===== config.mk =====
export PLATFORM = ihp-sg13g2
export DESIGN_NAME = branch_predictor
export DESIGN_NICKNAME = d
export VERILOG_FILES = /design/src/rtl/branch_predictor.sv
export SDC_FILE = /design/constraint.sdc
export NUM_CORES = 1
export LEC_CHECK = 0
export ABC_AREA = 1
export BUFFER_PORTS_ARGS = -buffer_cell sg13g2_buf_2
export CAP_MARGIN = 20
export CORE_ASPECT_RATIO = 0.7
export CORE_UTILIZATION = 50
export CTS_CLUSTER_SIZE = 8
export DETAILED_ROUTE_END_ITERATION = 8
export PLACE_DENSITY = 0.69
export RECOVER_POWER = 50
export SYNTH_ARGS = -nofsm -noshare
export SYNTH_HDL_FRONTEND = slang
export SYNTH_SLANG_ARGS = --single-unit

===== constraint.sdc =====
create_clock -name clk -period 2.8 [get_ports clk]
set_input_delay 0.14 -clock clk [delete_from_list [all_inputs] [get_ports clk]]
set_output_delay 0.14 -clock clk [all_outputs]
set_load 0.02 [all_outputs]

===== src/rtl/branch_predictor.sv =====
// Direct-mapped branch target buffer with 2-bit saturating direction counters.
// Lookup is combinational at fetch; updates from execute land on the next edge.
module branch_predictor #(
    parameter int XLEN    = 32,
    parameter int ENTRIES = 16,
    parameter int CNTW    = 32
) (
    input  logic            clk,
    input  logic            rst,
    input  logic [XLEN-1:0] pcF,
    output logic            predTakenF,
    output logic [XLEN-1:0] predTargetF,
    input  logic            updateE,
    input  logic [XLEN-1:0] pcE,
    input  logic            takenE,
    input  logic [XLEN-1:0] targetE,
    input  logic            predTakenE,
    input  logic [XLEN-1:0] predTargetE,
    output logic            mispredictE,
    output logic [CNTW-1:0] missCount
);

    localparam int IDX  = $clog2(ENTRIES);
    localparam int TAGW = XLEN - IDX - 2;

    logic            r_valid  [ENTRIES];
    logic [TAGW-1:0] r_tag    [ENTRIES];
    logic [XLEN-1:0] r_target [ENTRIES];
    logic [1:0]      r_ctr    [ENTRIES];
    logic [CNTW-1:0] r_miss_count;

    logic [IDX-1:0]  w_idx_f;
    logic [IDX-1:0]  w_idx_e;
    logic [TAGW-1:0] w_tag_f;
    logic [TAGW-1:0] w_tag_e;
    logic            w_hit_f;
    logic            w_hit_e;

    assign w_idx_f = pcF[IDX+1:2];
    assign w_idx_e = pcE[IDX+1:2];
    assign w_tag_f = pcF[XLEN-1:IDX+2];
    assign w_tag_e = pcE[XLEN-1:IDX+2];

    assign w_hit_f = r_valid[w_idx_f] && (r_tag[w_idx_f] == w_tag_f);
    assign w_hit_e = r_valid[w_idx_e] && (r_tag[w_idx_e] == w_tag_e);

    // Reads see pre-update contents when fetch and execute share an index.
    assign predTakenF  = w_hit_f & r_ctr[w_idx_f][1];
    assign predTargetF = w_hit_f ? r_target[w_idx_f] : pcF + XLEN'(4);

    assign mispredictE = updateE &
                         ((takenE != predTakenE) | (takenE & (targetE != predTargetE)));
    assign missCount   = r_miss_count;

    always_ff @(posedge clk) begin
        if (rst) begin
            for (int i = 0; i < ENTRIES; i++) begin
                r_valid[i] <= 1'b0;
                r_ctr[i]   <= 2'd1;
            end
            r_miss_count <= '0;
        end else begin
            if (updateE) begin
                if (w_hit_e) begin
                    if (takenE) begin
                        if (r_ctr[w_idx_e] != 2'd3) r_ctr[w_idx_e] <= r_ctr[w_idx_e] + 2'd1;
                    end else begin
                        if (r_ctr[w_idx_e] != 2'd0) r_ctr[w_idx_e] <= r_ctr[w_idx_e] - 2'd1;
                    end
                end else if (takenE) begin
                    r_valid[w_idx_e] <= 1'b1;
                    r_ctr[w_idx_e]   <= 2'd2;
                end
            end
            if (mispredictE && (r_miss_count != '1)) r_miss_count <= r_miss_count + CNTW'(1);
        end
    end

    // Tag/target carry no reset; a taken resolve always writes them (tag is unchanged on a hit).
    always_ff @(posedge clk) begin
        if (!rst && updateE && takenE) begin
            r_tag[w_idx_e]    <= w_tag_e;
            r_target[w_idx_e] <= targetE;
        end
    end

endmodule


Word level (Yosys, flattened, before mapping)
Memories as Yosys holds them, arrays and structs flattened.
Index checks and enable logic that the tools add are counted.
{"block": "totals", "ff_bits": 32, "mem_bits_rw": 976, "in_bits": 133, "word_cells": 60, "n_memories": 4}
{"memory": "r_target", "words": 16, "word_bits": 32, "rd": 1, "rd_clocked_by_memory_dff": 0, "wr": 1, "line_no": "28", "source": "logic [XLEN-1:0] r_target [ENTRIES];"}
{"memory": "r_tag", "words": 16, "word_bits": 26, "rd": 2, "rd_clocked_by_memory_dff": 0, "wr": 1, "line_no": "27", "source": "logic [TAGW-1:0] r_tag [ENTRIES];"}
{"memory": "r_ctr", "words": 16, "word_bits": 2, "rd": 2, "rd_clocked_by_memory_dff": 0, "wr": 16, "line_no": "29", "source": "logic [1:0] r_ctr [ENTRIES];"}
{"memory": "r_valid", "words": 16, "word_bits": 1, "rd": 2, "rd_clocked_by_memory_dff": 0, "wr": 16, "line_no": "26", "source": "logic r_valid [ENTRIES];"}
{"block": "classes", "n_addsub": 4, "n_eq_ne": 6, "n_mux": 30, "bitwise": 6, "n_reduce_logical": 9}
{"operator": "$eq 26x26->1", "count": 2}
{"operator": "$add 32x1->32 const B", "count": 1}
{"operator": "$add 32x3->32 const B", "count": 1}
{"operator": "$mux 32", "count": 1}
{"operator": "$ne 32x32->1", "count": 1}
{"operator": "$ne 32x32->1 const B", "count": 1}
{"operator": "$mux 1", "count": 24}
{"operator": "$mux 4", "count": 2}
{"operator": "$mux 2", "count": 3}
{"operator": "$logic_and 1x1->1", "count": 5}
{"operator": "$and 1x1->1", "count": 3}
{"operator": "$or 1x1->1", "count": 3}
{"operator": "$add 2x1->2 const B", "count": 1}
{"operator": "$ne 2x2->1 const B", "count": 1}
{"operator": "$reduce_bool 2->1", "count": 1}
{"operator": "$reduce_or 2->1", "count": 1}
{"operator": "$sub 2x1->2 const B", "count": 1}
{"operator": "$logic_not 1->1", "count": 1}
{"operator": "$ne 1x1->1", "count": 1}
{"operator": "$reduce_or 1->1", "count": 1}

Logic depth before layout (Yosys ltp)
Gate-level depths: netlist of the first run.
An unclocked memory read counts as a cell.
{"block": "depth", "word_depth": 12, "ltp_mapped": 23}

Worst setup path after synthesis of the first run
OpenSTA, ideal clock, no wires.
{"block": "synth_path", "kind": "input port to output port", "start": "in pcF[3]", "end": "out predTargetF[31]", "arrival_time_ns": 2.011, "t_required_ns": 2.660, "slack_ns": 0.649, "cell_stages": 21, "path_buffers": 6, "cell_sequence": "buf_8 -> nand3_1 -> buf_4 -> nor3_2 -> nand4_1 -> buf_4 -> nor3_2 -> nand4_1 -> buf_4 -> nor3_2 -> nand4_1 -> buf_4 -> nor3_2 -> nand4_1 -> buf_4 -> nor3_2 -> nand4_1 -> nand2_1 -> nand2_1 -> nand2_2 -> nand2_2"}
{"block": "synth_via", "elab_chain_len": 4}
{"item": "start: declaration", "line_no": "10", "source": "input logic [XLEN-1:0] pcF,"}
{"item": "$mem_v2 16x26"}
{"item": "$eq 26x26->1", "line_no": "44", "source": "assign w_hit_f = r_valid[w_idx_f] && (r_tag[w_idx_f] == w_tag_f);"}
{"item": "$logic_and 1x1->1", "line_no": "44"}
{"item": "$mux 32 (*)", "line_no": "49", "source": "assign predTargetF = w_hit_f ? r_target[w_idx_f] : pcF + XLEN'(4);"}
{"item": "end: declaration", "line_no": "12", "source": "output logic [XLEN-1:0] predTargetF,"}
Mark *: on every way between the ends. The rest lies on a longest branch, timed or not.

Worst setup path in the final report of the first run
{"block": "layout_path", "start": "in pcF[4]", "end": "out predTargetF[24]"}
The elaborated chain is that of the path after synthesis.

==> impl_metrics.tcl, run 1 <==
set metrics [dict create \
    finish.cell_count_without_fillers 8114 \
    place_hpwl_um 199400 \
    antenna_violations_before_repair 2 \
    clock_tree_root_driver_cell "sg13g2_buf_16" \
    tightest_slew_ns 0.5029 \
    io_buffer_count 196 \
    clock_latency_ns 0.42 \
    gp_routability_congestion 0.5524 \
    synth_top_area_share_pct 52.63 \
    taps 0 \
    postLayoutSetupSlackWorst_ns -0.2983 \
    initial_utilization_pct 50.50 \
    clock_transition_at_the_registers_of_the_reported_paths_ns 0.03 \
    result_of_the_run "complete, but fails checks" \
    post-route-drc-count 0 \
    failing_checks "max-fanout violations, negative setup slack" \
    worst_path_most_repeated_cell "sg13g2_buf_1" \
    finalHoldViolations 0 \
    timing_worst_setup_path_type "input pin to primary output" \
    design.final.nets 8247 \
    n_antenna_cell 0 \
    die_y_um 397.5 \
    wl_metal4_um 15870 \
    slowest_cell_on_the_critical_path "sg13g2_nand3_1" \
    fin_worst_skew_ns 0.01399 \
    reg2reg_setup_slack_ns 0.41 \
    overall_via_count_from_detail_route 50620 \
    critPathArrivalTime_ns 2.96 \
    rr_worst_depth 18 \
    vdd_ir_drop_max_uv 12210 \
    netlist_instances 6162 \
    max_cap_violations 0 \
    groute.usage.overall_pct 14.51 \
    wl_um 255900 \
    worstSetupStartpointType "input pin" \
    power_w 0.04006 \
    route.antenna.remaining_nets 0 \
    post_route_cells_drive_above_1_share_pct 7.444 \
    end_kind "primary output" \
    hold_path_class "input pin to flop" \
    slew_headroom_pct 79.94 \
    numCtsBuffers 175 \
    required_ns 2.66 \
    finalSetupViolCount 5 \
    vias_per_cell 6.239 \
    syn_std_cell_area_um2 93840 \
    htree_levels 5 \
    routed-wl-metal3_um 125100 \
    die-width_um 552.8 \
    avgRoutedWirePerCell_um 31.53 \
    netlist_top_cells_count "sg13g2_nand2_1 (1,218), sg13g2_dfrbpq_1 (1,008), sg13g2_o21ai_1 (969), sg13g2_nand3_1 (510), sg13g2_buf_1 (446)" \
    synth-seq-cells 1008 \
    core_rows 95 \
    post_synth_main_area_contributors "sg13g2_dfrbpq_1 (53%), sg13g2_nand2_1 (9.4%), sg13g2_o21ai_1 (9.4%)" \
    dpl.cell_count 7871 \
    number_of_max_fanout_violations_in_the_final_report 1 \
    path_max_fanout 2 \
    synthToLayoutAreaGrowth_pct 24.58 \
    ctsLongestPathBuffers 4 \
    detail_route.wirelength.metal2_um 113100 \
    p_leak_nw 4987 \
    yosys.cell_count.top_type "sg13g2_nand2_1" \
    timing.critical_path.to "predTargetF[24]" \
    synthDominantAreaCellType "sg13g2_dfrbpq_1" \
    beginning_of_the_worst_register_to_register_path "r_tag[0][25]$_DFFE_PP_" \
    clock_tree_from_tritoncts "done" \
    cts_sinks 1008 \
    grt.overflow.total 0 \
    yosysSeqAreaShare_pct 52.63 \
    clock.fmax_mhz 322.8 \
    synthesis.yosys.warnings 1 \
    critPathMaxStageDelay_ns 0.22 \
    detail_route.first_pass.iterations 5 \
    boundaryPins 199 \
    synth.distinct_cells 36 \
    power.density_cell_area_nw_per_um2 342.7 \
    post_synth.cell_area_avg_um2 15.23 \
    via_count_of_the_first_global_routing_pass 49540 \
    grt_start_max_net_pins 17 \
    ys_dominant_reg_cell "sg13g2_dfrbpq_1" \
    wire_length_of_the_first_global_routing_pass_um 372700 \
    timing.critical_path.from "pcF[4]" \
    setup_repair_after_global_routing_missed_its_margin "yes" \
    final_min_period_over_clock_period_pct 110.7 \
    die_area_um2 219700 \
    regToRegEndpoint "r_ctr[6][0]$_SDFFCE_PN1P_" \
    timing_max_transition_violations_final 0 \
    final_period_minus_worst_setup_slack_ns 3.098 \
    coreArea_um2 185800 \
    drt-initial-drc-count 3712 \
]
## timing repair
action,CTS,global route
endpoints found under the hold margin,103,0
resized for setup,27,61
hold buffers,43,0
setup endpoints to repair,24,33
pin swaps,11,18
setup buffers,21,8
## cells by family (layout without fill, tap and decap cells)
kind of cell              count (synthesis)  after routing  synth area share, %
other                                     1           1008             0.007735
and+or+nand+nor                        2631           2631                23.09
xor gates and xnor gates                 35             35               0.5415
buffers and inverters                   763           1708                6.041
AOI/OAI and AO/OA                      1715           1715                17.51
DFF                                    1008           1008                52.63
muxes                                     9              9               0.1740
## routing by layer
layer	GRT usage [%]	part of all wire (%)
Metal5	0.2886	0.70
Metal4	0.5831	6.2
Metal3	26.22	49
Metal2	31.25	44
## state kept, by name (all words and copies together), names as in the netlist
register and cells:
r_target 512, r_tag 416, missCount 32, r_ctr 32, r_valid 16
## critical path, delay by kind of cell
family / cells / cell delay, ns
AOI/OAI and AO/OA: 1 / 0.07
buffers and inverters: 19 / 1.51
and+or+nand+nor: 10 / 1.23
## area by class of cell
| type | count | area, um^2 |
|---|---|---|
| fill | 9564 | 68910 |
| sequential | 1008 | 49380 |
| multi-input combinational | 4390 | 38980 |
| timing repair buffer | 1320 | 12030 |
| clock buffer | 177 | 8029 |
| tie | 1008 | 7316 |
| inverter | 211 | 1154 |
## where the power goes
| group | internal, W | switching [W] | total [W] |
|---|---|---|---|
| clock network | 0.00920 | 0.00461 | 0.0138 |
| registers | 0.0218 | 0.000809 | 0.0227 |
| logic | 0.00149 | 0.00211 | 0.00359 |
| total | 0.0325 | 0.00752 | 0.0401 |
## metrics by stage
step	util, %	hold WS (ns)	setup WS [ns]	setup TNS [ns]	instance area, um^2
final	62.91	0.07859	-0.2983	-0.7238	116900
after detailed placement	58.02	0.2788	-0.3229	-4.768	107800
after global routing	62.91	0.02504	-0.5332	-10.83	116900
after CTS	62.90	0.007461	-0.2489	-0.3980	116900
after floorplan	-	0.2394	0.6493	0	101100
after global placement	58.02	0.2750	-0.3873	-3.142	107800
## layout by cell type, fill, tap and decap left out, types with 8 or more instances in the layout
cell / synthesis / final
sg13g2_nor3_1: 67 / 63
sg13g2_nor2b_1: 27 / 27
sg13g2_buf_16: 1 / 184
sg13g2_nand4_1: 47 / 47
sg13g2_nor2_1: 206 / 203
sg13g2_a221oi_1: 34 / 34
sg13g2_nand2_1: 1218 / 1207
sg13g2_mux2_1: 9 / 8
sg13g2_buf_2: 66 / 254
sg13g2_nor4_1: 41 / 34
sg13g2_tiehi: 1 / 1008
sg13g2_buf_8: 8 / 65
sg13g2_a21o_1: 18 / 18
sg13g2_buf_4: 31 / 38
sg13g2_nor3_2: 13 / 17
sg13g2_o21ai_1: 969 / 969
sg13g2_xnor2_1: 33 / 33
sg13g2_and2_1: 29 / 28
sg13g2_nor4_2: 1 / 8
sg13g2_nand3_1: 510 / 510
sg13g2_dlygate4sd3_1: 0 / 43
sg13g2_buf_1: 446 / 913
sg13g2_a21oi_1: 346 / 338
sg13g2_inv_1: 211 / 210
sg13g2_a22oi_1: 348 / 348
sg13g2_a21oi_2: 0 / 8
sg13g2_nand2_2: 7 / 18
sg13g2_nand2b_1: 439 / 439
sg13g2_dfrbpq_1: 1008 / 1007
## worst min-delay path by stage
stage / start / to / slack, ns / depth (start not counted)
CTS: pcE[19] / r_tag[3][13]$_DFFE_PP_ / 0.007 / 3
global route: pcE[19] / r_tag[3][13]$_DFFE_PP_ / 0.03 / 3
finish: pcE[19] / r_tag[3][13]$_DFFE_PP_ / 0.08 / 3
global placement: r_target[5][26]$_DFFE_PP_ / r_target[5][26]$_DFFE_PP_ / 0.27 / 2
detailed placement: r_target[13][23]$_DFFE_PP_ / r_target[13][23]$_DFFE_PP_ / 0.28 / 2
floorplan: pcE[11] / r_tag[0][5]$_DFFE_PP_ / 0.24 / 2
No activity file was read; power rests on OpenSTA's default activity.
==> inputs of run 2 (changes only) <==
--- a/config.mk
+++ b/config.mk
@@ -8,10 +8,11 @@
 export ABC_AREA = 1
 export BUFFER_PORTS_ARGS = -buffer_cell sg13g2_buf_2
 export CAP_MARGIN = 20
-export CORE_ASPECT_RATIO = 0.7
+export CORE_ASPECT_RATIO = 2
 export CORE_UTILIZATION = 50
 export CTS_CLUSTER_SIZE = 8
 export DETAILED_ROUTE_END_ITERATION = 8
+export MAX_ROUTING_LAYER = Metal4
 export PLACE_DENSITY = 0.69
 export RECOVER_POWER = 50
 export SYNTH_ARGS = -nofsm -noshare
==> impl_metrics.tcl, run 2 (synthesis gave the netlist of run 1 again) <==
set metrics [dict create \
    finalHoldViolations 0 \
    n_antenna_cell 0 \
    worstSetupStartpointType "input pin" \
    coreArea_um2 186100 \
    reg2reg_setup_slack_ns 0.25 \
    clock_tree_from_tritoncts "done" \
    result_of_the_run "complete, but fails checks" \
    wire_length_of_the_first_global_routing_pass_um 387800 \
    fin_area_um2 116900 \
    failing_checks "max-fanout violations" \
    route.antenna.remaining_nets 0 \
    p_sw_share_pct 19.02 \
    die_y_um 647.7 \
    die-width_um 341.3 \
    slowest_cell_on_the_critical_path "sg13g2_buf_1" \
    clock_transition_at_the_registers_of_the_reported_paths_ns 0.03 \
    hold_end "r_tag[0][6]$_DFFE_PP_" \
    beginning_of_the_worst_register_to_register_path "r_tag[13][25]$_DFFE_PP_" \
    finish.cell_count_without_fillers 8117 \
    regToRegEndpoint "r_ctr[4][1]$_SDFFCE_PN0P_" \
    final_min_period_over_clock_period_pct 99.81 \
    global_route.peak_usage_layer "Metal2" \
    rr_worst_depth 21 \
    max_cap_violations 0 \
    mostFrequentLayoutCell "sg13g2_nand2_1" \
    core_rows 161 \
    drt-initial-drc-count 5459 \
    vdd_ir_drop_max_uv 21180 \
    hold_path_class "input pin to flop" \
    groute.usage.overall_pct 21.25 \
    design.final.nets 8250 \
    cp_cell_sequence "buf_1 -> buf_1 -> nor2_1 -> buf_8 -> buf_1 -> buf_1 -> buf_1 -> buf_1 -> buf_1 -> inv_1 -> nor2_1 -> nand2_1 -> buf_1 -> buf_8 -> buf_1 -> o21ai_1" \
    combPwrFrac_pct 9.1 \
    required_ns 3.08 \
    overall_via_count_from_detail_route 53460 \
    synthToLayoutAreaGrowth_pct 24.60 \
    top_register "r_target" \
    die_area_um2 221100 \
    multi_input_comb_area_um2 39010 \
    tightest_slew_ns 0.7524 \
    via_count_of_the_first_global_routing_pass 49040 \
    grtUsagemetal4_pct 2.773 \
    vias_per_cell 6.586 \
    metal3_use_gr_pct 20.63 \
    end_kind "flop" \
    power_w 0.04020 \
    antenna_violations_before_repair 2 \
    finalSetupViolCount 0 \
    seqPwrFrac_pct 56.5 \
    path_max_fanout 8 \
    gr-usage-metal2_pct 40.51 \
    post_route_cells_drive_above_1_share_pct 7.638 \
    whs_ns 0.08379 \
    gp_routability_congestion 0.7430 \
    internal_power_w 0.03255 \
    clock.fmax_mhz 357.8 \
    grt.overflow.total 0 \
    ctsLongestPathBuffers 4 \
    wl_um 268900 \
    fin_worst_skew_ns 0.02675 \
    critPathMaxStageDelay_ns 0.37 \
    switching_power_w 0.007648 \
    critPathArrivalTime_ns 3.07 \
    clock_tree_root_driver_cell "sg13g2_buf_16" \
    worst_path_most_repeated_cell "sg13g2_buf_1" \
    layout.core_utilization_pct 62.83 \
    io_buffer_count 196 \
    grt_start_max_net_pins 17 \
    timing_worst_setup_path_type "input pin to flop" \
    slew_headroom_pct 69.99 \
    final_period_minus_worst_setup_slack_ns 2.795 \
    post-route-drc-count 0 \
    numCtsBuffers 175 \
    cts_sinks 1008 \
    number_of_max_fanout_violations_in_the_final_report 1 \
    boundaryPins 199 \
    initial_utilization_pct 50.43 \
    hold_path_origin "pcE[12]" \
    layout_top_registers "r_target (512), r_tag (416)" \
    largest_reg_flops 512 \
    fillCellCount 9754 \
    taps 0 \
    htree_levels 5 \
    dpl.cell_count 7881 \
    clock_latency_ns 0.44 \
    ff_latch_area_um2 49400 \
    place_hpwl_um 212300 \
    final_cell_mix "sg13g2_nand2_1 (1,207), sg13g2_tiehi (1,008), sg13g2_dfrbpq_1 (999)" \
    p_leak_nw 4970 \
    setup_repair_after_global_routing_missed_its_margin "yes" \
    whs_path_depth 3 \
    placed_standard_cell_area_um2 108100 \
    timing_max_transition_violations_final 0 \
    detail_route.first_pass.iterations 5 \
    pwr-share-clk_pct 34.4 \
    avgRoutedWirePerCell_um 33.13 \
    power.density_cell_area_nw_per_um2 343.9 \
]
## run 2: worst max path at each step
stage,startpoint,to,slack [ns],depth (start not counted)
final,pcE[3],r_target[8][13]$_DFFE_PP_,0.005,16
after floorplan,pcF[3],predTargetF[31],0.65,21
after CTS,r_tag[13][20]$_DFFE_PP_,predTargetF[28],0.01,17
after global placement,pcE[2],r_ctr[8][1]$_SDFFCE_PN0P_,-0.38,25
after detailed placement,pcE[2],r_ctr[9][1]$_SDFFCE_PN0P_,-0.42,28
after global routing,pcF[2],predTargetF[28],-0.10,17
## run 2: cell type report
type,instances,share of cell area (%)
multi-input cells,4390,33.36
flip-flops and latches,1008,42.25
inverters,211,0.9854
clock buffers,177,6.867
repair buffers,1323,10.28
tie cells,1008,6.257
## run 2: power by group through the flow
stage | combinational, W | sequential [W] | clock, W
floorplan | 0.00232 | 0.0224 | 0
global placement | 0.00339 | 0.0228 | 0
detailed placement | 0.00347 | 0.0228 | 0
CTS | 0.00355 | 0.0227 | 0.0138
global route | 0.00402 | 0.0228 | 0.0144
finish | 0.00366 | 0.0227 | 0.0138
## run 2: critical path: cells and delay by family
kind / cells / cell delay [ns]
buffers and inverters: 12 / 2.12
AOI/OAI and AO/OA: 1 / 0.14
and+or+nand+nor: 3 / 0.64
## run 2: per-layer routing
layer / vias to the layer above / part of all wire [%] / wire length, um
Metal1: 24820 / - / -
Metal2: 25050 / 49 / 132900
Metal3: 3591 / 38 / 101400
Metal4: 0 / 13 / 34620
Metal5: - / 0 / 0
## run 2: metrics by stage
| stage | worst slack [ns] | TNS, ns |
|---|---|---|
| finish | 0.005425 | 0 |
| global route | -0.1049 | -1.079 |
| global placement | -0.3848 | -15.81 |
| floorplan | 0.6493 | 0 |
| detailed placement | -0.4186 | -17.79 |
| CTS | 0.009513 | 0 |
## run 2: repair_timing
item,CTS,global route
setup buffers,0,7
endpoints found under the setup margin,26,77
hold buffers,51,1
gates resized for setup,9,68
hold endpoints to repair,155,2
pin swaps,1,16
